Note: the PDK is modified. The flow below ran on ASAP7 with modified .lib files, in which the cells' delays, pin capacitances and power were randomly rescaled. The results are therefore not those of the original ASAP7. The other PDK files (.lef, .gds, wire RC) are unchanged.

===== src/rtl/sdr_mon_pkg.sv =====
// Shared types for the SDRAM bank protocol monitor: command decode, bank states and
// violation codes.
package sdr_mon_pkg;

    typedef enum logic [3:0] {
        CmdLmr = 4'b0000,
        CmdRef = 4'b0001,
        CmdPre = 4'b0010,
        CmdAct = 4'b0011,
        CmdWr  = 4'b0100,
        CmdRd  = 4'b0101,
        CmdBst = 4'b0110,
        CmdNop = 4'b0111
    } cmd_t;

    typedef enum logic [2:0] {
        BkIdle,
        BkActivating,
        BkActive,
        BkPrecharging,
        BkRefreshing
    } bank_state_t;

    typedef enum logic [2:0] {
        VNone        = 3'd0,
        VActNotIdle  = 3'd1,
        VRwNotActive = 3'd2,
        VTiming      = 3'd4,
        VNotAllIdle  = 3'd5,
        VBadBank     = 3'd6
    } viol_code_t;

    function automatic cmd_t decode_cmd(input logic cs_n, input logic ras_n,
                                        input logic cas_n, input logic we_n);
        if (cs_n) begin
            return CmdNop;
        end
        return cmd_t'({1'b0, ras_n, cas_n, we_n});
    endfunction

endpackage


===== src/rtl/sdr_bank_fsm.sv =====
// State and timing countdown for one SDRAM bank; advances only on commands the
// top level has already judged legal.
module sdr_bank_fsm
    import sdr_mon_pkg::*;
#(
    parameter int unsigned TmrW = 4,
    parameter int unsigned TRcd = 2,
    parameter int unsigned TRp  = 2,
    parameter int unsigned TRfc = 7
) (
    input  logic       clk_i,
    input  logic       rst_i,
    input  logic       en_i,
    input  logic [3:0] cmd_i,
    input  logic       hit_i,
    input  logic       a10_i,
    input  logic       allow_i,
    output logic [2:0] state_o,
    output logic       busy_o
);

    localparam logic [TmrW-1:0] LdRcd = TmrW'(TRcd - 1);
    localparam logic [TmrW-1:0] LdRp  = TmrW'(TRp - 1);
    localparam logic [TmrW-1:0] LdRfc = TmrW'(TRfc - 1);

    bank_state_t     state_q, state_d;
    logic [TmrW-1:0] tmr_q, tmr_d;
    cmd_t            cmd;

    assign cmd = cmd_t'(cmd_i);

    always_comb begin
        state_d = state_q;
        tmr_d   = tmr_q;
        if (tmr_q != '0) begin
            tmr_d = tmr_q - 1'b1;
        end
        if (allow_i) begin
            case (cmd)
                CmdAct: begin
                    if (hit_i) begin
                        state_d = BkActivating;
                        tmr_d   = LdRcd;
                    end
                end
                CmdRd, CmdWr: begin
                    if (hit_i && a10_i) begin
                        state_d = BkPrecharging;
                        tmr_d   = LdRp;
                    end
                end
                CmdPre: begin
                    if ((hit_i || a10_i) && state_q == BkActive) begin
                        state_d = BkPrecharging;
                        tmr_d   = LdRp;
                    end
                end
                CmdRef: begin
                    state_d = BkRefreshing;
                    tmr_d   = LdRfc;
                end
                default: ;
            endcase
        end
        // Transitional states settle the cycle the timer is zero, including 1-cycle loads.
        if (tmr_d == '0) begin
            case (state_d)
                BkActivating:                state_d = BkActive;
                BkPrecharging, BkRefreshing: state_d = BkIdle;
                default: ;
            endcase
        end
    end

    always_ff @(posedge clk_i) begin
        if (rst_i || !en_i) begin
            state_q <= BkIdle;
            tmr_q   <= '0;
        end else begin
            state_q <= state_d;
            tmr_q   <= tmr_d;
        end
    end

    assign state_o = state_q;
    assign busy_o  = (tmr_q != '0);

endmodule


===== src/rtl/sdr_bank_monitor.sv =====
// Passive multi-bank SDRAM command checker: per-bank FSMs plus legality decode,
// registered violation report and saturating violation counter.
module sdr_bank_monitor
    import sdr_mon_pkg::*;
#(
    parameter int unsigned NUM_BANKS = 4,
    parameter int unsigned BA_W      = 2,
    parameter int unsigned T_RCD     = 2,
    parameter int unsigned T_RP      = 2,
    parameter int unsigned T_RFC     = 7,
    parameter int unsigned CNT_W     = 16
) (
    input  logic                 sdram_clk,
    input  logic                 sdram_reset,
    input  logic                 sdr_init_done,
    input  logic                 sdr_cs_n,
    input  logic                 sdr_ras_n,
    input  logic                 sdr_cas_n,
    input  logic                 sdr_we_n,
    input  logic [BA_W-1:0]      sdr_ba,
    input  logic                 sdr_a10,
    output logic                 viol,
    output logic [2:0]           viol_code,
    output logic [BA_W-1:0]      viol_bank,
    output logic [CNT_W-1:0]     viol_cnt,
    output logic [NUM_BANKS-1:0] bank_open
);

    localparam int unsigned TMax1    = (T_RCD > T_RP) ? T_RCD : T_RP;
    localparam int unsigned TMax     = (TMax1 > T_RFC) ? TMax1 : T_RFC;
    localparam int unsigned TmrW     = $clog2(TMax) + 1;
    localparam logic [BA_W:0] NumBnk = (BA_W + 1)'(NUM_BANKS);

    cmd_t                 cmd;
    logic                 ba_ok;
    logic                 allow;
    bank_state_t          bank_st [NUM_BANKS];
    logic [NUM_BANKS-1:0] busy;
    logic [NUM_BANKS-1:0] hit;

    assign cmd   = decode_cmd(sdr_cs_n, sdr_ras_n, sdr_cas_n, sdr_we_n);
    assign ba_ok = ({1'b0, sdr_ba} < NumBnk);

    for (genvar g = 0; g < NUM_BANKS; g++) begin : g_bank
        logic [2:0] st;
        assign hit[g] = (sdr_ba == BA_W'(g));
        sdr_bank_fsm #(
            .TmrW (TmrW),
            .TRcd (T_RCD),
            .TRp  (T_RP),
            .TRfc (T_RFC)
        ) u_fsm (
            .clk_i   (sdram_clk),
            .rst_i   (sdram_reset),
            .en_i    (sdr_init_done),
            .cmd_i   (cmd),
            .hit_i   (hit[g]),
            .a10_i   (sdr_a10),
            .allow_i (allow),
            .state_o (st),
            .busy_o  (busy[g])
        );
        assign bank_st[g]   = bank_state_t'(st);
        assign bank_open[g] = (bank_st[g] == BkActivating) || (bank_st[g] == BkActive);
    end

    bank_state_t     sel_st;
    logic            sel_busy, all_idle, any_act;
    logic [BA_W-1:0] first_ni, first_act, bank_d;
    viol_code_t      code_d;

    // Scanning downward leaves the lowest offending index in first_ni / first_act.
    always_comb begin
        sel_st    = BkIdle;
        sel_busy  = 1'b0;
        all_idle  = 1'b1;
        any_act   = 1'b0;
        first_ni  = '0;
        first_act = '0;
        for (int i = int'(NUM_BANKS) - 1; i >= 0; i--) begin
            if (bank_st[i] != BkIdle || busy[i]) begin
                all_idle = 1'b0;
                first_ni = BA_W'(i);
            end
            if (bank_st[i] == BkActivating) begin
                any_act   = 1'b1;
                first_act = BA_W'(i);
            end
            if (hit[i]) begin
                sel_st   = bank_st[i];
                sel_busy = busy[i];
            end
        end

        code_d = VNone;
        bank_d = sdr_ba;
        case (cmd)
            CmdAct: begin
                if (!ba_ok)                                               code_d = VBadBank;
                else if (sel_st == BkActivating || sel_st == BkActive)    code_d = VActNotIdle;
                else if (sel_st != BkIdle || sel_busy)                    code_d = VTiming;
            end
            CmdRd, CmdWr: begin
                if (!ba_ok)                      code_d = VBadBank;
                else if (sel_st == BkActivating) code_d = VTiming;
                else if (sel_st != BkActive)     code_d = VRwNotActive;
            end
            CmdPre: begin
                if (sdr_a10) begin
                    if (any_act) begin
                        code_d = VTiming;
                        bank_d = first_act;
                    end
                end else if (!ba_ok) begin
                    code_d = VBadBank;
                end else if (sel_st == BkActivating) begin
                    code_d = VTiming;
                end
            end
            CmdRef, CmdLmr: begin
                if (!all_idle) begin
                    code_d = VNotAllIdle;
                    bank_d = first_ni;
                end
            end
            default: ;
        endcase
        if (!sdr_init_done) begin
            code_d = VNone;
        end
    end

    assign allow = (code_d == VNone);

    logic             viol_q;
    logic [2:0]       code_q;
    logic [BA_W-1:0]  bank_q;
    logic [CNT_W-1:0] cnt_q, cnt_d;

    always_comb begin
        cnt_d = cnt_q;
        if (code_d != VNone && cnt_q != '1) begin
            cnt_d = cnt_q + 1'b1;
        end
    end

    always_ff @(posedge sdram_clk) begin
        if (sdram_reset) begin
            viol_q <= 1'b0;
            code_q <= 3'd0;
            bank_q <= '0;
            cnt_q  <= '0;
        end else begin
            viol_q <= (code_d != VNone);
            code_q <= code_d;
            bank_q <= (code_d != VNone) ? bank_d : '0;
            cnt_q  <= cnt_d;
        end
    end

    assign viol      = viol_q;
    assign viol_code = code_q;
    assign viol_bank = bank_q;
    assign viol_cnt  = cnt_q;

endmodule


===== config.mk =====
export PLATFORM = asap7
export DESIGN_NAME = sdr_bank_monitor
export DESIGN_NICKNAME = d
export VERILOG_FILES = /design/src/rtl/sdr_mon_pkg.sv /design/src/rtl/sdr_bank_fsm.sv /design/src/rtl/sdr_bank_monitor.sv
export SDC_FILE = /design/constraint.sdc
export NUM_CORES = 1
export LEC_CHECK = 0
export BUFFER_PORTS_ARGS = -buffer_cell BUFx4_ASAP7_75t_R
export CAP_MARGIN = 20
export CORE_MARGIN = 2.5
export CORE_UTILIZATION = 49
export CORNER = WC
export DETAILED_ROUTE_END_ITERATION = 12
export GPL_TIMING_DRIVEN = 0
export PLACE_DENSITY = 0.72
export SLEW_MARGIN = 5
export SYNTH_ARGS = -nofsm -noshare
export SYNTH_HDL_FRONTEND = slang
export SYNTH_HIERARCHICAL = 1
export SYNTH_MINIMUM_KEEP_SIZE = 0
export SYNTH_SLANG_ARGS = --single-unit
export TNS_END_PERCENT = 5
export WC_NLDM_LIB_FILES = /design/modified/asap7sc7p5t_AO_RVT_SS_nldm_211120.lib /design/modified/asap7sc7p5t_INVBUF_RVT_SS_nldm_220122.lib /design/modified/asap7sc7p5t_OA_RVT_SS_nldm_211120.lib /design/modified/asap7sc7p5t_SIMPLE_RVT_SS_nldm_211120.lib /design/modified/asap7sc7p5t_SEQ_RVT_SS_nldm_220123.lib

===== constraint.sdc =====
# times in ps, capacitances in fF
create_clock -name sdram_clk -period 1032 [get_ports sdram_clk]
set_input_delay 103.2 -clock sdram_clk [delete_from_list [all_inputs] [get_ports sdram_clk]]
set_output_delay 103.2 -clock sdram_clk [all_outputs]
set_load 5 [all_outputs]

===== asap7_excerpts/config.mk =====
# From asap7/config.mk (excerpt)
# A value set with ?= is a default, which the design's own settings replace.
export DONT_USE_CELLS          = *x1p*_ASAP7* *xp*_ASAP7*
export DONT_USE_CELLS          += SDF* ICG*
export PLACE_DENSITY ?= 0.60
export MIN_ROUTING_LAYER       ?= M2
export MIN_CLK_ROUTING_LAYER   ?= M4
export MAX_ROUTING_LAYER       ?= M7

===== asap7_excerpts/tech.lef =====
# From asap7/lef/asap7_tech_1x_201209.lef (excerpt)
LAYER M2
  TYPE ROUTING ;
  DIRECTION HORIZONTAL ;
  WIDTH 0.018 ;
  PITCH 0.045 0.036 ;
END M2
LAYER M3
  TYPE ROUTING ;
  DIRECTION VERTICAL ;
  PITCH 0.036 ;
  WIDTH 0.018 ;
END M3
LAYER M4
  TYPE ROUTING ;
  DIRECTION HORIZONTAL ;
  PITCH 0.048 ;
  WIDTH 0.024 ;
END M4
LAYER M5
  TYPE ROUTING ;
  DIRECTION VERTICAL ;
  PITCH 0.048 ;
  WIDTH 0.024 ;
END M5
LAYER M6
  TYPE ROUTING ;
  DIRECTION HORIZONTAL ;
  PITCH 0.064 ;
  WIDTH 0.032 ;
END M6
LAYER M7
  TYPE ROUTING ;
  DIRECTION VERTICAL ;
  PITCH 0.064 ;
  WIDTH 0.032 ;
  TYPE ROUTING ;
  DIRECTION VERTICAL ;
END M7
# From asap7/lef/asap7sc7p5t_28_R_1x_220121a.lef (excerpt)
SITE asap7sc7p5t
  CLASS CORE ;
  SIZE 0.054 BY 0.270 ;
END asap7sc7p5t

===== asap7_excerpts/setRC.tcl =====
# From asap7/setRC.tcl (excerpt)
# Resistance in kohm and capacitance in fF, per um of wire. Final timing uses extracted values instead.
set_layer_rc -layer M2 -resistance 4.62311E-02 -capacitance 1.84542E-01
set_layer_rc -layer M3 -resistance 3.63251E-02 -capacitance 1.53955E-01
set_layer_rc -layer M4 -resistance 2.03083E-02 -capacitance 1.89434E-01
set_layer_rc -layer M5 -resistance 1.93005E-02 -capacitance 1.71593E-01
set_layer_rc -layer M6 -resistance 1.18619E-02 -capacitance 1.76146E-01
set_layer_rc -layer M7 -resistance 1.25311E-02 -capacitance 1.47030E-01
set_wire_rc -signal -resistance 3.23151E-02 -capacitance 1.73323E-01
set_wire_rc -clock -resistance 5.13971E-02 -capacitance 1.44549E-01

===== asap7_excerpts/modified/cells.lib =====
/* modified .lib: these are not the original PDK's values */
/* Excerpt of the modified library that the flow read. It holds, for a selection of cell families,
   the type with the most instances after synthesis of run 1. Some cells of the worst setup path
   after synthesis of run 1 are included. Delay tables are given for some arcs of that path, cut to
   the rows and columns near its slews and loads. Further tables are examples, with their first few
   index points only. Units and nominal conditions, the same in each file, are given once. Other
   cells, attributes and tables are omitted. */
/* /design/modified/asap7sc7p5t_AO_RVT_SS_nldm_211120.lib (modified) */
library (asap7sc7p5t_AO_RVT_SS_nldm_211120) {
  delay_model : table_lookup;
  capacitive_load_unit (1,ff);
  leakage_power_unit : "1pW";
  time_unit : "1ps";
  voltage_unit : "1V";
  nom_voltage : 0.63;
  lu_table_template (delay_template_7x7_x1) {
    variable_1 : input_net_transition;
    variable_2 : total_output_net_capacitance;
  }
  cell (AO21x1_ASAP7_75t_R) {
    area : 0.08748;
    leakage_power () {
      value : 1787.04;
    }
    pin (Y) {
      direction : output;
      function : "(A1 * A2) + (B)";
      max_capacitance : 46.08;
      timing () {
        related_pin : "A2";
        timing_sense : positive_unate;
        timing_type : combinational;
        cell_rise (delay_template_7x7_x1) {
          index_1 ("10, 20, 40");
          index_2 ("0.72, 1.44, 2.88");
          values ( \
            "33.2141, 39.894, 52.2062", \
            "37.4074, 44.0732, 56.4079", \
            "44.5448, 51.2723, 63.5926" \
          );
        }
      }
    }
    pin (A1) {
      direction : input;
      capacitance : 0.663713;
    }
    pin (A2) {
      direction : input;
      capacitance : 0.681445;
    }
    pin (B) {
      direction : input;
      capacitance : 0.682592;
    }
  }
}
/* /design/modified/asap7sc7p5t_INVBUF_RVT_SS_nldm_220122.lib (modified) */
library (asap7sc7p5t_INVBUF_RVT_SS_nldm_211120) {
  lu_table_template (delay_template_7x7_x1) {
    variable_1 : input_net_transition;
    variable_2 : total_output_net_capacitance;
  }
  power_lut_template (power_template_7x7_x1) {
    variable_1 : input_transition_time;
    variable_2 : total_output_net_capacitance;
  }
  cell (BUFx2_ASAP7_75t_R) {
    area : 0.0729;
    leakage_power () {
      value : 2677.98;
    }
    pin (Y) {
      direction : output;
      function : "A";
      max_capacitance : 92.16;
      timing () {
        related_pin : "A";
        timing_sense : positive_unate;
        timing_type : combinational;
        cell_rise (delay_template_7x7_x1) {
          index_1 ("5, 10");
          index_2 ("1.44, 2.88");
          values ( \
            "31.2411, 38.0221", \
            "33.6694, 40.4808" \
          );
        }
      }
    }
    pin (A) {
      direction : input;
      capacitance : 0.754685;
    }
  }
  cell (INVx1_ASAP7_75t_R) {
    area : 0.04374;
    leakage_power () {
      value : 975.878;
    }
    pin (Y) {
      direction : output;
      function : "!A";
      max_capacitance : 46.08;
      timing () {
        related_pin : "A";
        timing_sense : negative_unate;
        timing_type : combinational;
        cell_rise (delay_template_7x7_x1) {
          index_1 ("40, 80");
          index_2 ("23.04, 46.08");
          values ( \
            "221.608, 418.611", \
            "241.807, 438.41" \
          );
        }
      }
      internal_power () {
        related_pin : "A";
        rise_power (power_template_7x7_x1) {
          index_1 ("5, 10");
          index_2 ("0.72, 1.44");
          values ( \
            "0.0776615, 0.0788604", \
            "0.0754415, 0.0771503" \
          );
        }
      }
    }
    pin (A) {
      direction : input;
      capacitance : 0.723457;
    }
  }
}
/* /design/modified/asap7sc7p5t_OA_RVT_SS_nldm_211120.lib (modified) */
library (asap7sc7p5t_OA_RVT_SS_nldm_211120) {
  lu_table_template (delay_template_7x7_x1) {
    variable_1 : input_net_transition;
    variable_2 : total_output_net_capacitance;
  }
  cell (OA211x2_ASAP7_75t_R) {
    area : 0.11664;
    leakage_power () {
      value : 2648.77;
    }
    pin (Y) {
      direction : output;
      function : "(A1 * B * C) + (A2 * B * C)";
      max_capacitance : 92.16;
    }
    pin (A1) {
      direction : input;
      capacitance : 0.561122;
    }
    pin (A2) {
      direction : input;
      capacitance : 0.59694;
    }
    pin (B) {
      direction : input;
      capacitance : 0.452528;
    }
    pin (C) {
      direction : input;
      capacitance : 0.465193;
    }
  }
  cell (OA21x2_ASAP7_75t_R) {
    area : 0.10206;
    pin (Y) {
      direction : output;
      function : "(A1 * B) + (A2 * B)";
      max_capacitance : 92.16;
      timing () {
        related_pin : "A2";
        timing_sense : positive_unate;
        timing_type : combinational;
        cell_rise (delay_template_7x7_x1) {
          index_1 ("10, 20, 40, 80");
          index_2 ("1.44, 2.88");
          values ( \
            "41.4133, 49.1337", \
            "45.7845, 53.4264", \
            "54.1899, 61.7988", \
            "67.179, 74.9241" \
          );
        }
      }
    }
    pin (A1) {
      direction : input;
      capacitance : 0.636126;
    }
    pin (A2) {
      direction : input;
      capacitance : 0.673226;
    }
    pin (B) {
      direction : input;
      capacitance : 0.659194;
    }
  }
}
/* /design/modified/asap7sc7p5t_SIMPLE_RVT_SS_nldm_211120.lib (modified) */
library (asap7sc7p5t_SIMPLE_RVT_SS_nldm_211120) {
  lu_table_template (delay_template_7x7_x1) {
    variable_1 : input_net_transition;
    variable_2 : total_output_net_capacitance;
  }
  power_lut_template (power_template_7x7_x1) {
    variable_1 : input_transition_time;
    variable_2 : total_output_net_capacitance;
  }
  cell (AND3x1_ASAP7_75t_R) {
    area : 0.08748;
    leakage_power () {
      value : 1688.74;
    }
    pin (Y) {
      direction : output;
      function : "(A * B * C)";
      max_capacitance : 46.08;
    }
    pin (A) {
      direction : input;
      capacitance : 0.801055;
    }
    pin (B) {
      direction : input;
      capacitance : 0.746254;
    }
    pin (C) {
      direction : input;
      capacitance : 0.745101;
    }
  }
  cell (AND3x4_ASAP7_75t_R) {
    area : 0.20412;
    pin (Y) {
      direction : output;
      function : "(A * B * C)";
      max_capacitance : 184.32;
      timing () {
        related_pin : "A";
        timing_sense : positive_unate;
        timing_type : combinational;
        cell_rise (delay_template_7x7_x1) {
          index_1 ("40, 80");
          index_2 ("2.88, 5.76, 11.52");
          values ( \
            "52.1494, 59.4734, 71.7931", \
            "63.2996, 70.646, 83.0486" \
          );
        }
      }
    }
    pin (A) {
      direction : input;
      capacitance : 1.35729;
    }
    pin (B) {
      direction : input;
      capacitance : 1.29595;
    }
    pin (C) {
      direction : input;
      capacitance : 1.34247;
    }
  }
  cell (NAND2x1_ASAP7_75t_R) {
    area : 0.08748;
    leakage_power () {
      value : 1754.23;
    }
    pin (Y) {
      direction : output;
      function : "(!A) + (!B)";
      max_capacitance : 46.08;
      timing () {
        related_pin : "A";
        timing_sense : negative_unate;
        timing_type : combinational;
        cell_rise (delay_template_7x7_x1) {
          index_1 ("5, 10");
          index_2 ("0.72, 1.44, 2.88");
          values ( \
            "19.3231, 25.4502, 37.4463", \
            "21.4456, 27.6253, 39.6712" \
          );
        }
      }
      internal_power () {
        related_pin : "B";
        rise_power (power_template_7x7_x1) {
          index_1 ("5, 10");
          index_2 ("0.72, 1.44, 2.88");
          values ( \
            "0.145544, 0.150096, 0.153408", \
            "0.139566, 0.145267, 0.149215" \
          );
        }
      }
    }
    pin (A) {
      direction : input;
      capacitance : 1.02664;
    }
    pin (B) {
      direction : input;
      capacitance : 1.02613;
    }
  }
  cell (NOR2x1_ASAP7_75t_R) {
    area : 0.08748;
    leakage_power () {
      value : 1487.78;
    }
    pin (Y) {
      direction : output;
      function : "(!A * !B)";
      max_capacitance : 46.08;
      timing () {
        related_pin : "A";
        timing_sense : negative_unate;
        timing_type : combinational;
        cell_fall (delay_template_7x7_x1) {
          index_1 ("5, 10, 20");
          index_2 ("1.44, 2.88, 5.76");
          values ( \
            "22.8178, 33.2918, 53.7686", \
            "25.4344, 35.8672, 56.4151", \
            "30.8323, 41.2501, 61.8357" \
          );
        }
      }
    }
    pin (A) {
      direction : input;
      capacitance : 0.911999;
    }
    pin (B) {
      direction : input;
      capacitance : 0.926984;
    }
  }
  cell (OR2x2_ASAP7_75t_R) {
    area : 0.08748;
    pin (Y) {
      direction : output;
      function : "(A) + (B)";
      max_capacitance : 92.16;
      timing () {
        related_pin : "A";
        timing_sense : positive_unate;
        timing_type : combinational;
        cell_rise (delay_template_7x7_x1) {
          index_1 ("80, 160, 320");
          index_2 ("1.44, 2.88, 5.76");
          values ( \
            "58.1078, 64.3859, 75.6769", \
            "76.4554, 83.1574, 94.5093", \
            "101.987, 109.519, 121.52" \
          );
        }
      }
    }
    pin (A) {
      direction : input;
      capacitance : 0.473034;
    }
    pin (B) {
      direction : input;
      capacitance : 0.486821;
    }
  }
  cell (OR4x1_ASAP7_75t_R) {
    area : 0.10206;
    leakage_power () {
      value : 878.008;
    }
    pin (Y) {
      direction : output;
      function : "(A) + (B) + (C) + (D)";
      max_capacitance : 46.08;
    }
    pin (A) {
      direction : input;
      capacitance : 0.553988;
    }
    pin (B) {
      direction : input;
      capacitance : 0.50988;
    }
    pin (C) {
      direction : input;
      capacitance : 0.505853;
    }
    pin (D) {
      direction : input;
      capacitance : 0.524946;
    }
  }
  cell (TIELOx1_ASAP7_75t_R) {
    area : 0.04374;
    leakage_power () {
      value : 1.78757;
    }
    pin (L) {
      direction : output;
      function : "0";
    }
  }
  cell (XNOR2x2_ASAP7_75t_R) {
    area : 0.16038;
    leakage_power () {
      value : 4034.35;
    }
    pin (Y) {
      direction : output;
      function : "(A * B) + (!A * !B)";
      max_capacitance : 92.16;
      timing () {
        related_pin : "A";
        timing_sense : positive_unate;
        timing_type : combinational;
        when : "B";
        cell_rise (delay_template_7x7_x1) {
          index_1 ("5, 10, 20");
          index_2 ("1.44, 2.88, 5.76");
          values ( \
            "34.4817, 40.8453, 51.8405", \
            "35.9127, 42.2786, 53.2749", \
            "38.7331, 45.0873, 56.087" \
          );
        }
      }
    }
    pin (A) {
      direction : input;
      capacitance : 1.01948;
    }
    pin (B) {
      direction : input;
      capacitance : 0.970434;
    }
  }
}
/* /design/modified/asap7sc7p5t_SEQ_RVT_SS_nldm_220123.lib (modified) */
library (asap7sc7p5t_SEQ_RVT_SS_nldm_220123) {
  lu_table_template (delay_template_7x7) {
    variable_1 : input_net_transition;
    variable_2 : total_output_net_capacitance;
  }
  power_lut_template (passive_power_template_7x1) {
    variable_1 : input_transition_time;
  }
  cell (DFFHQNx1_ASAP7_75t_R) {
    area : 0.2916;
    leakage_power () {
      value : 3211.2;
    }
    pin (QN) {
      direction : output;
      function : "IQN";
      max_capacitance : 46.08;
      timing () {
        related_pin : "CLK";
        timing_sense : non_unate;
        timing_type : rising_edge;
        cell_rise (delay_template_7x7) {
          index_1 ("5, 10");
          index_2 ("0.72, 1.44");
          values ( \
            "81.2943, 90.3109", \
            "83.4266, 92.4371" \
          );
        }
      }
    }
    pin (CLK) {
      direction : input;
      capacitance : 0.540432;
      internal_power () {
        when : "(!D * !QN)";
        fall_power (passive_power_template_7x1) {
          index_1 ("5, 10");
          values ( \
            "0.509971, 0.507595" \
          );
        }
      }
    }
    pin (D) {
      direction : input;
      capacitance : 0.634918;
    }
    ff (IQN,IQNN) {
      clocked_on : "CLK";
      next_state : "!D";
    }
  }
}

(results with the modified .lib)
Use of the excerpt's cells after synthesis of run 1
- instances and area (library cell ; count ; area of all instances (um^2)):
    INVx1 ; 95 ; 4.155
    DFFHQNx1 ; 50 ; 14.580
    NAND2x1 ; 44 ; 3.849
    AND3x1 ; 31 ; 2.712
    AO21x1 ; 30 ; 2.624
    NOR2x1 ; 30 ; 2.624
    OA211x2 ; 29 ; 3.383
    OA21x2 ; 26 ; 2.654
    OR4x1 ; 25 ; 2.552
    OR2x2 ; 16 ; 1.400
    BUFx2 ; 3 ; 0.219
    XNOR2x2 ; 2 ; 0.321
    AND3x4 ; 1 ; 0.204
    TIELOx1 ; 1 ; 0.044
    types not in the excerpt (32) ; 158 ; 17.963
    total ; 541 ; 59.282

Worst setup path after synthesis of run 1, arc by arc
No wires, ideal clock.
- kind: input to register
- input arrival: 103.2 ps
- arc by arc (library cell ; timing arc ; edge in and out ; input slew (ps) ; fanout ; load capacitance (fF) ; cell delay (ps)):
    NOR2x1 ; A to Y ; rise to fall ; 0.0 ; 5 ; 3.92 ; 38.1
    INVx1 ; A to Y ; fall to rise ; 68.0 ; 36 ; 25.89 ; 260.1
    OR2x2 ; A to Y ; rise to rise ; 494.6 ; 1 ; 0.97 ; 127.1
    OA221x2 ; B1 to Y ; rise to rise ; 36.6 ; 6 ; 5.49 ; 71.5
    AO21x1 ; A1 to Y ; rise to rise ; 62.2 ; 14 ; 11.16 ; 133.8
    AND4x2 ; A to Y ; rise to rise ; 209.4 ; 5 ; 4.84 ; 121.4
    AND3x4 ; A to Y ; rise to rise ; 60.6 ; 3 ; 2.54 ; 57.0
    AO21x1 ; A2 to Y ; rise to rise ; 26.3 ; 1 ; 0.77 ; 40.1
    AND4x1 ; D to Y ; rise to rise ; 24.4 ; 2 ; 2.12 ; 65.3
    AND3x1 ; A to Y ; rise to rise ; 49.8 ; 1 ; 0.67 ; 48.9
    OA21x2 ; A2 to Y ; rise to rise ; 22.6 ; 1 ; 0.63 ; 42.6
- arrival: 1109.2 ps
- data required time: 997.0 ps
- slack: -112.2 ps

(results with the modified .lib)
==> results of run 1 <==
==> metal layers <==
layer / track usage, % / routed length, um / vias up
M1: - / - / 2048
M2: 13.3 / 516 / 2622
M3: 11.9 / 632 / 193
M4: 1.22 / 83 / 25
M5: 1.31 / 25 / 0
M6: 0 / 0 / 0
M7: 0 / 0 / -
==> sequential cells by signal, summed over array words and instances (netlist names) <==
name and cells:
viol_cnt 16, viol 1, g_bank.u_fsm/tmr_q 16, g_bank.u_fsm/state_o 12
viol_bank 2, viol_code 3
==> worst max-delay path, stage by stage, from the launching register on <==
cell      delay (ps)
DFFHQNx2         143
AND3x1            68
NAND2x1           35
OR4x1             88
NOR2x1            34
AO21x1            53
INVx1             37
AOI221x1          64
AO21x2            93
AND4x2            93
AND3x4            58
AO21x1            40
AND4x1            68
AND3x1            51
OA21x2            43
==> power by group through the flow <==
| stage | registers, uW | logic [uW] | clock network (uW) |
|---|---|---|---|
| 2_1_floorplan | 54.0 | 17.1 | 0 |
| 3_3_place_gp | 54.1 | 20.9 | 0 |
| 3_5_place_dp | 54.1 | 21.3 | 0 |
| 4_1_cts | 51.8 | 21.8 | 28.8 |
| 5_1_grt | 51.8 | 23.2 | 29.7 |
| 6_report | 51.8 | 22.1 | 28.2 |
==> logic make-up after synthesis <==
group                  after synthesis  share of synthesized area [%]
other                                1                         0.0738
buffers and inverters              108                           9.25
flip-flops                          50                           24.6
AND/OR/NAND/NOR                    231                           36.7
XOR/XNOR                             4                           1.08
AO/OA/AOI/OAI                      147                           28.3
==> cell usage after synthesis, types with 2 or more instances <==
| cell | number |
|---|---|
| INVx1 | 95 |
| DFFHQNx1 | 50 |
| NAND2x1 | 44 |
| AND3x1 | 31 |
| AO21x1 | 30 |
| NOR2x1 | 30 |
| OA211x2 | 29 |
| AND2x2 | 26 |
| OA21x2 | 26 |
| OR4x1 | 25 |
| OR3x1 | 24 |
| AOI21x1 | 17 |
| OAI21x1 | 17 |
| OR2x2 | 16 |
| AND4x1 | 12 |
| AO21x2 | 7 |
| AND4x2 | 4 |
| AND5x1 | 4 |
| AO32x1 | 4 |
| AOI211x1 | 4 |
| INVx4 | 4 |
| OR5x1 | 4 |
| BUFx2 | 3 |
| NOR3x1 | 3 |
| OA22x2 | 3 |
| OR5x2 | 3 |
| AO211x2 | 2 |
| AO221x1 | 2 |
| BUFx6f | 2 |
| INVx2 | 2 |
| XNOR2x2 | 2 |
| XOR2x2 | 2 |
==> path summary, 6_finish.rpt <==
kind / startpoint / endpoint / slack, ps / depth (start not counted)
max: g_bank[2].u_fsm/tmr_q[0]$_SDFF_PP0_ / g_bank[0].u_fsm/state_o[1]$_SDFF_PP0_ / 35 / 14
min: sdram_reset / viol_cnt[15]$_SDFFE_PP0P_ / 33 / 2
max reg2reg: g_bank[2].u_fsm/tmr_q[0]$_SDFF_PP0_ / g_bank[0].u_fsm/state_o[1]$_SDFF_PP0_ / 35 / 14
min reg2reg: viol_cnt[15]$_SDFFE_PP0P_ / viol_cnt[15]$_SDFFE_PP0P_ / 109 / 1
==> layout make-up <==
class                      instances  area [um^2]
buffer                             7        0.860
clock buffer                       6        0.685
clock inverter                     2        0.204
fill                             660         46.0
inverter                         101         4.75
multi-input combinational        383         39.3
sequential                        50         14.6
tap                               78         2.27
tie                               20        0.875
timing repair buffer              57         5.29
==> through the flow <==
stage	worst slack (ps)	instances	area (um^2)	TNS, ps	hold slack, ps
3_3_place_gp	-88.2	672	65.9	-713	108
3_5_place_dp	-96.9	674	66.2	-825	110
2_1_floorplan	10.3	560	60.1	0	94.7
5_1_grt	1.47	704	68.9	0	28.7
4_1_cts	2.16	694	68.1	0	30.9
6_report	35.4	704	68.9	0	33.1
==> what timing repair did <==
item / CTS / global route
pin swaps: 2 / 2
cloned: 1 / 0
setup buffers: 11 / 10
setup endpoints to repair: 12 / 5
gates resized for setup: 7 / 5
==> impl_metrics.toml, run 1 <==
[sta]
report.final.slew_viol_count = 0
worst_pin_slew_ps = 302
fin_worst_skew_ps = 10.9
rsz0062_at_grt = "false"
fmax_mhz = 1000
slew-limit-headroom_pct = 5.72
fin_crit_sh_pct = 96.6
hold_viol_final = 0
setup_violations = 0
fin_crit_ps = 997

[final_layout]
syn_to_final_growth_pct = 16.2
layout_commonest_cell = "INVx1"
diodes = 0
nNetsFinal = 635
final_cell_mix = "INVx1, DFFHQNx1, NAND2x1"
drive_gt1_share_pct = 35.0
final_core_util_pct = 60.0

[route]
wl_per_cell_um = 1.79
drt_iter0_drc = 51
first_pass_iters = 3
vias = 4888
final_antenna_net_count = 0
remaining_drc_errors = 0
drt-total-wl_um = 1260
vias_per_cell = 6.94

[clocking]
worstSkewPairLatency_ps = 125
ctsHoldBuffers = 0
h-tree-depth = 2
clock_sinks = 50
cts_tree = "built"
clockBufferDepth = 2
cts.clk_slew.worst_paths_ps = 66
root_buffer = "BUFx4"
cts_buffers = 5

[power]
power.total_uw = 102
ir_drop_v = 0.000986
switching_share_pct = 31.7
p_clk_share_pct = 27.6
p_leak_uw = 1.19
combPwrFrac_pct = 21.6
switchingPower_uw = 32.4
p_int_uw = 68.5
cellPowerDensity_nw_per_um2 = 1480
seqPwrFrac_pct = 50.7

[critical_path]
critPathKind = "reg -> reg"
worstSetupStartpointType = "register"
crit_path_end_kind = "register"
worstPathMaxFanout = 6
cp_data_required_time_ps = 1131
worstPathArrival_ps = 1096

[global_route]
grt_pass1_wl_um = 2050
grt_max_degree = 26
grt_usage_pct = 5.79
overflow = 0
grt_pass1_vias = 4429

[synth]
synth_area_um2 = 59.3
post_synth.cell_area_avg_um2 = 0.110
synthDistinctLibCells = 46
yosysSeqAreaShare_pct = 24.6
synth_top_area_cell = "DFFHQNx1"
async_flop_share_pct = 0
ys_ff_latch = 50
yosysWarnings = 36
synth_ff_type = "DFFHQNx1"
yosys-top-cells-area = "DFFHQNx1, INVx1, NAND2x1"
syn_inst = 541
synth_top_area_share_pct = 24.6

[floorplan]
die_w_um = 16.0
ios = 36
rows = 39
dieArea_um2 = 256
die_y_um = 16.0
initial_core_util_pct = 51.6
coreArea_um2 = 115

[min_path]
hold_path_class = "in -> reg"

[outcome]
status = "finished clean"

[placed_design]
portBuffers = 34
hpwl_um = 944
gp_congestion = 0.560

[job]
maxCapViolations = 0
No activity file was read; power rests on OpenSTA's default activity.
==> run 2: changes to the inputs <==
==> constraint.sdc (replaced) <==
# times in ps, capacitances in fF
create_clock -name sdram_clk -period 1032 [get_ports sdram_clk]
set_input_delay 51.6 -clock sdram_clk [delete_from_list [all_inputs] [get_ports sdram_clk]]
set_output_delay 51.6 -clock sdram_clk [all_outputs]
set_load 5 [all_outputs]
(results with the modified .lib)
==> impl_metrics.toml, run 2 (same netlist as run 1, synthesis figures left out) <==
[sta]
fin_crit_ps = 997
fmax_mhz = 1000
setup_violations = 0
whs_ps = 11.7
hold_viol_final = 0
fin_crit_sh_pct = 96.6
report.final.slew_viol_count = 0
fin_worst_skew_ps = 10.9
worst_pin_slew_ps = 302
slew-limit-headroom_pct = 5.72
rsz0062_at_grt = "false"

[critical_path]
worstReg2RegEnd = "g_bank[0].u_fsm/state_o[1]$_SDFF_PP0_"
crit_path_end_kind = "register"
cp_num_cells = 14
r2r-start = "g_bank[2].u_fsm/tmr_q[0]$_SDFF_PP0_"
cpPeakStageDelay_ps = 143
cpLargestDelayFamily = "simple AND/OR/NAND/NOR gates"
worstSetupStartpointType = "register"
worstPathMaxFanout = 6
worstPathArrival_ps = 1095
crit_path_start = "g_bank[2].u_fsm/tmr_q[0]$_SDFF_PP0_"
critPathKind = "reg -> reg"
cp.buffers_inverters = 1
cpMaxStageDelayCell = "DFFHQNx2"
reg2reg_slack_ps = 35
r2r_cells = 14
cp_data_required_time_ps = 1131
worstSetupEndpoint = "g_bank[0].u_fsm/state_o[1]$_SDFF_PP0_"
path_cells = "AND3x1, NAND2x1, OR4x1, NOR2x1, AO21x1, INVx1, AOI221x1, AO21x2, AND4x2, AND3x4, AO21x1, AND4x1, AND3x1, OA21x2"

[placed_design]
gp_congestion = 0.560
dpl_cell_area_um2 = 66.2
portBuffers = 34
hpwl_um = 944

[power]
p_leak_uw = 1.20
cellPowerDensity_nw_per_um2 = 1480
power.total_uw = 102
ir_drop_v = 0.000987

[final_layout]
final_core_util_pct = 60.1
layout_commonest_cell = "INVx1"
multi_input_comb_area_um2 = 39.3
diodes = 0
n_fill_cell = 661
postLayoutCellArea_um2 = 69.0
final_cell_mix = "INVx1, DFFHQNx1, NAND2x1"
area.sequential_um2 = 14.6
drive_gt1_share_pct = 35.2
nNetsFinal = 637
syn_to_final_growth_pct = 16.4

[route]
remaining_drc_errors = 0
final_antenna_net_count = 0
vias = 4876
first_pass_iters = 3
drt_iter0_drc = 51
vias_per_cell = 6.91
wl_per_cell_um = 1.78
drt-total-wl_um = 1260

[clocking]
clock_sinks = 50
h-tree-depth = 2
cts_buffers = 5
cts_tree = "built"
cts.clk_slew.worst_paths_ps = 66
clockBufferDepth = 2
root_buffer = "BUFx4"
worstSkewPairLatency_ps = 125

[outcome]
status = "finished clean"

[floorplan]
rows = 39
initial_core_util_pct = 51.6
die_y_um = 16.0
coreArea_um2 = 115
dieArea_um2 = 256
ios = 36
die_w_um = 16.0

[global_route]
grt_usage_pct = 5.80
grt_max_degree = 26
overflow = 0
grt_pass1_wl_um = 2050
grt_pass1_vias = 4439

[job]
maxCapViolations = 0

[min_path]
hold_path_class = "in -> reg"
[run 2: worst min path at each step]
stage                              startpoint                   endpoint  slack, ps  cells after the start
global placement    viol_cnt[15]$_SDFFE_PP0P_  viol_cnt[15]$_SDFFE_PP0P_        108                      1
global route                      sdram_reset  viol_cnt[15]$_SDFFE_PP0P_         10                      3
detailed placement  viol_cnt[15]$_SDFFE_PP0P_  viol_cnt[15]$_SDFFE_PP0P_        110                      1
finish                            sdram_reset  viol_cnt[15]$_SDFFE_PP0P_         12                      3
floorplan                         sdram_reset  viol_cnt[15]$_SDFFE_PP0P_         43                      1
CTS                               sdram_reset  viol_cnt[15]$_SDFFE_PP0P_         10                      3
[run 2: cell type report]
class | count | area share (%)
tap | 78 | 3.30
clock inverter | 2 | 0.296
sequential | 50 | 21.2
buffer | 7 | 1.25
clock buffer | 6 | 0.993
timing repair buffer | 59 | 7.88
multi-input combinational | 383 | 56.9
tie | 20 | 1.27
inverter | 101 | 6.89
[run 2: metal layers]
layer / track usage (%) / wire [um] / vias up
M3: 12.0 / 630 / 193
M4: 1.19 / 86 / 25
M5: 1.31 / 25 / 0
M1: - / - / 2052
M6: 0 / 0 / 0
M2: 13.3 / 514 / 2606
M7: 0 / 0 / -
[run 2: stage by stage]
stage,TNS (ps),setup WS [ps],instances
floorplan,0,10.3,560
global placement,-392,-64.6,672
detailed placement,-458,-70.8,674
CTS,0,2.16,696
global route,0,1.47,706
finish,0,35.5,706
[run 2: power breakdown]
part / leakage, uW / switching (uW) / internal, uW
Sequential: 0.130 / 0.325 / 51.3
Combinational: 1.04 / 13.7 / 7.41
Clock: 0.0213 / 18.3 / 9.87
Total: 1.20 / 32.4 / 68.6
[run 2: repair_timing]
item                                    in CTS  in global routing
gates resized for setup                      7                  5
endpoints found under the setup margin      12                  5
gates cloned                                 1                  0
hold endpoints to repair                     3                  0
hold buffers                                 2                  0
setup buffers                               11                 10
pin swaps                                    2                  2
[run 2: tightest hold or removal path, stage by stage]
cell	delay (ps)
BUFx2	25
BUFx4	66
AOI21x1	28
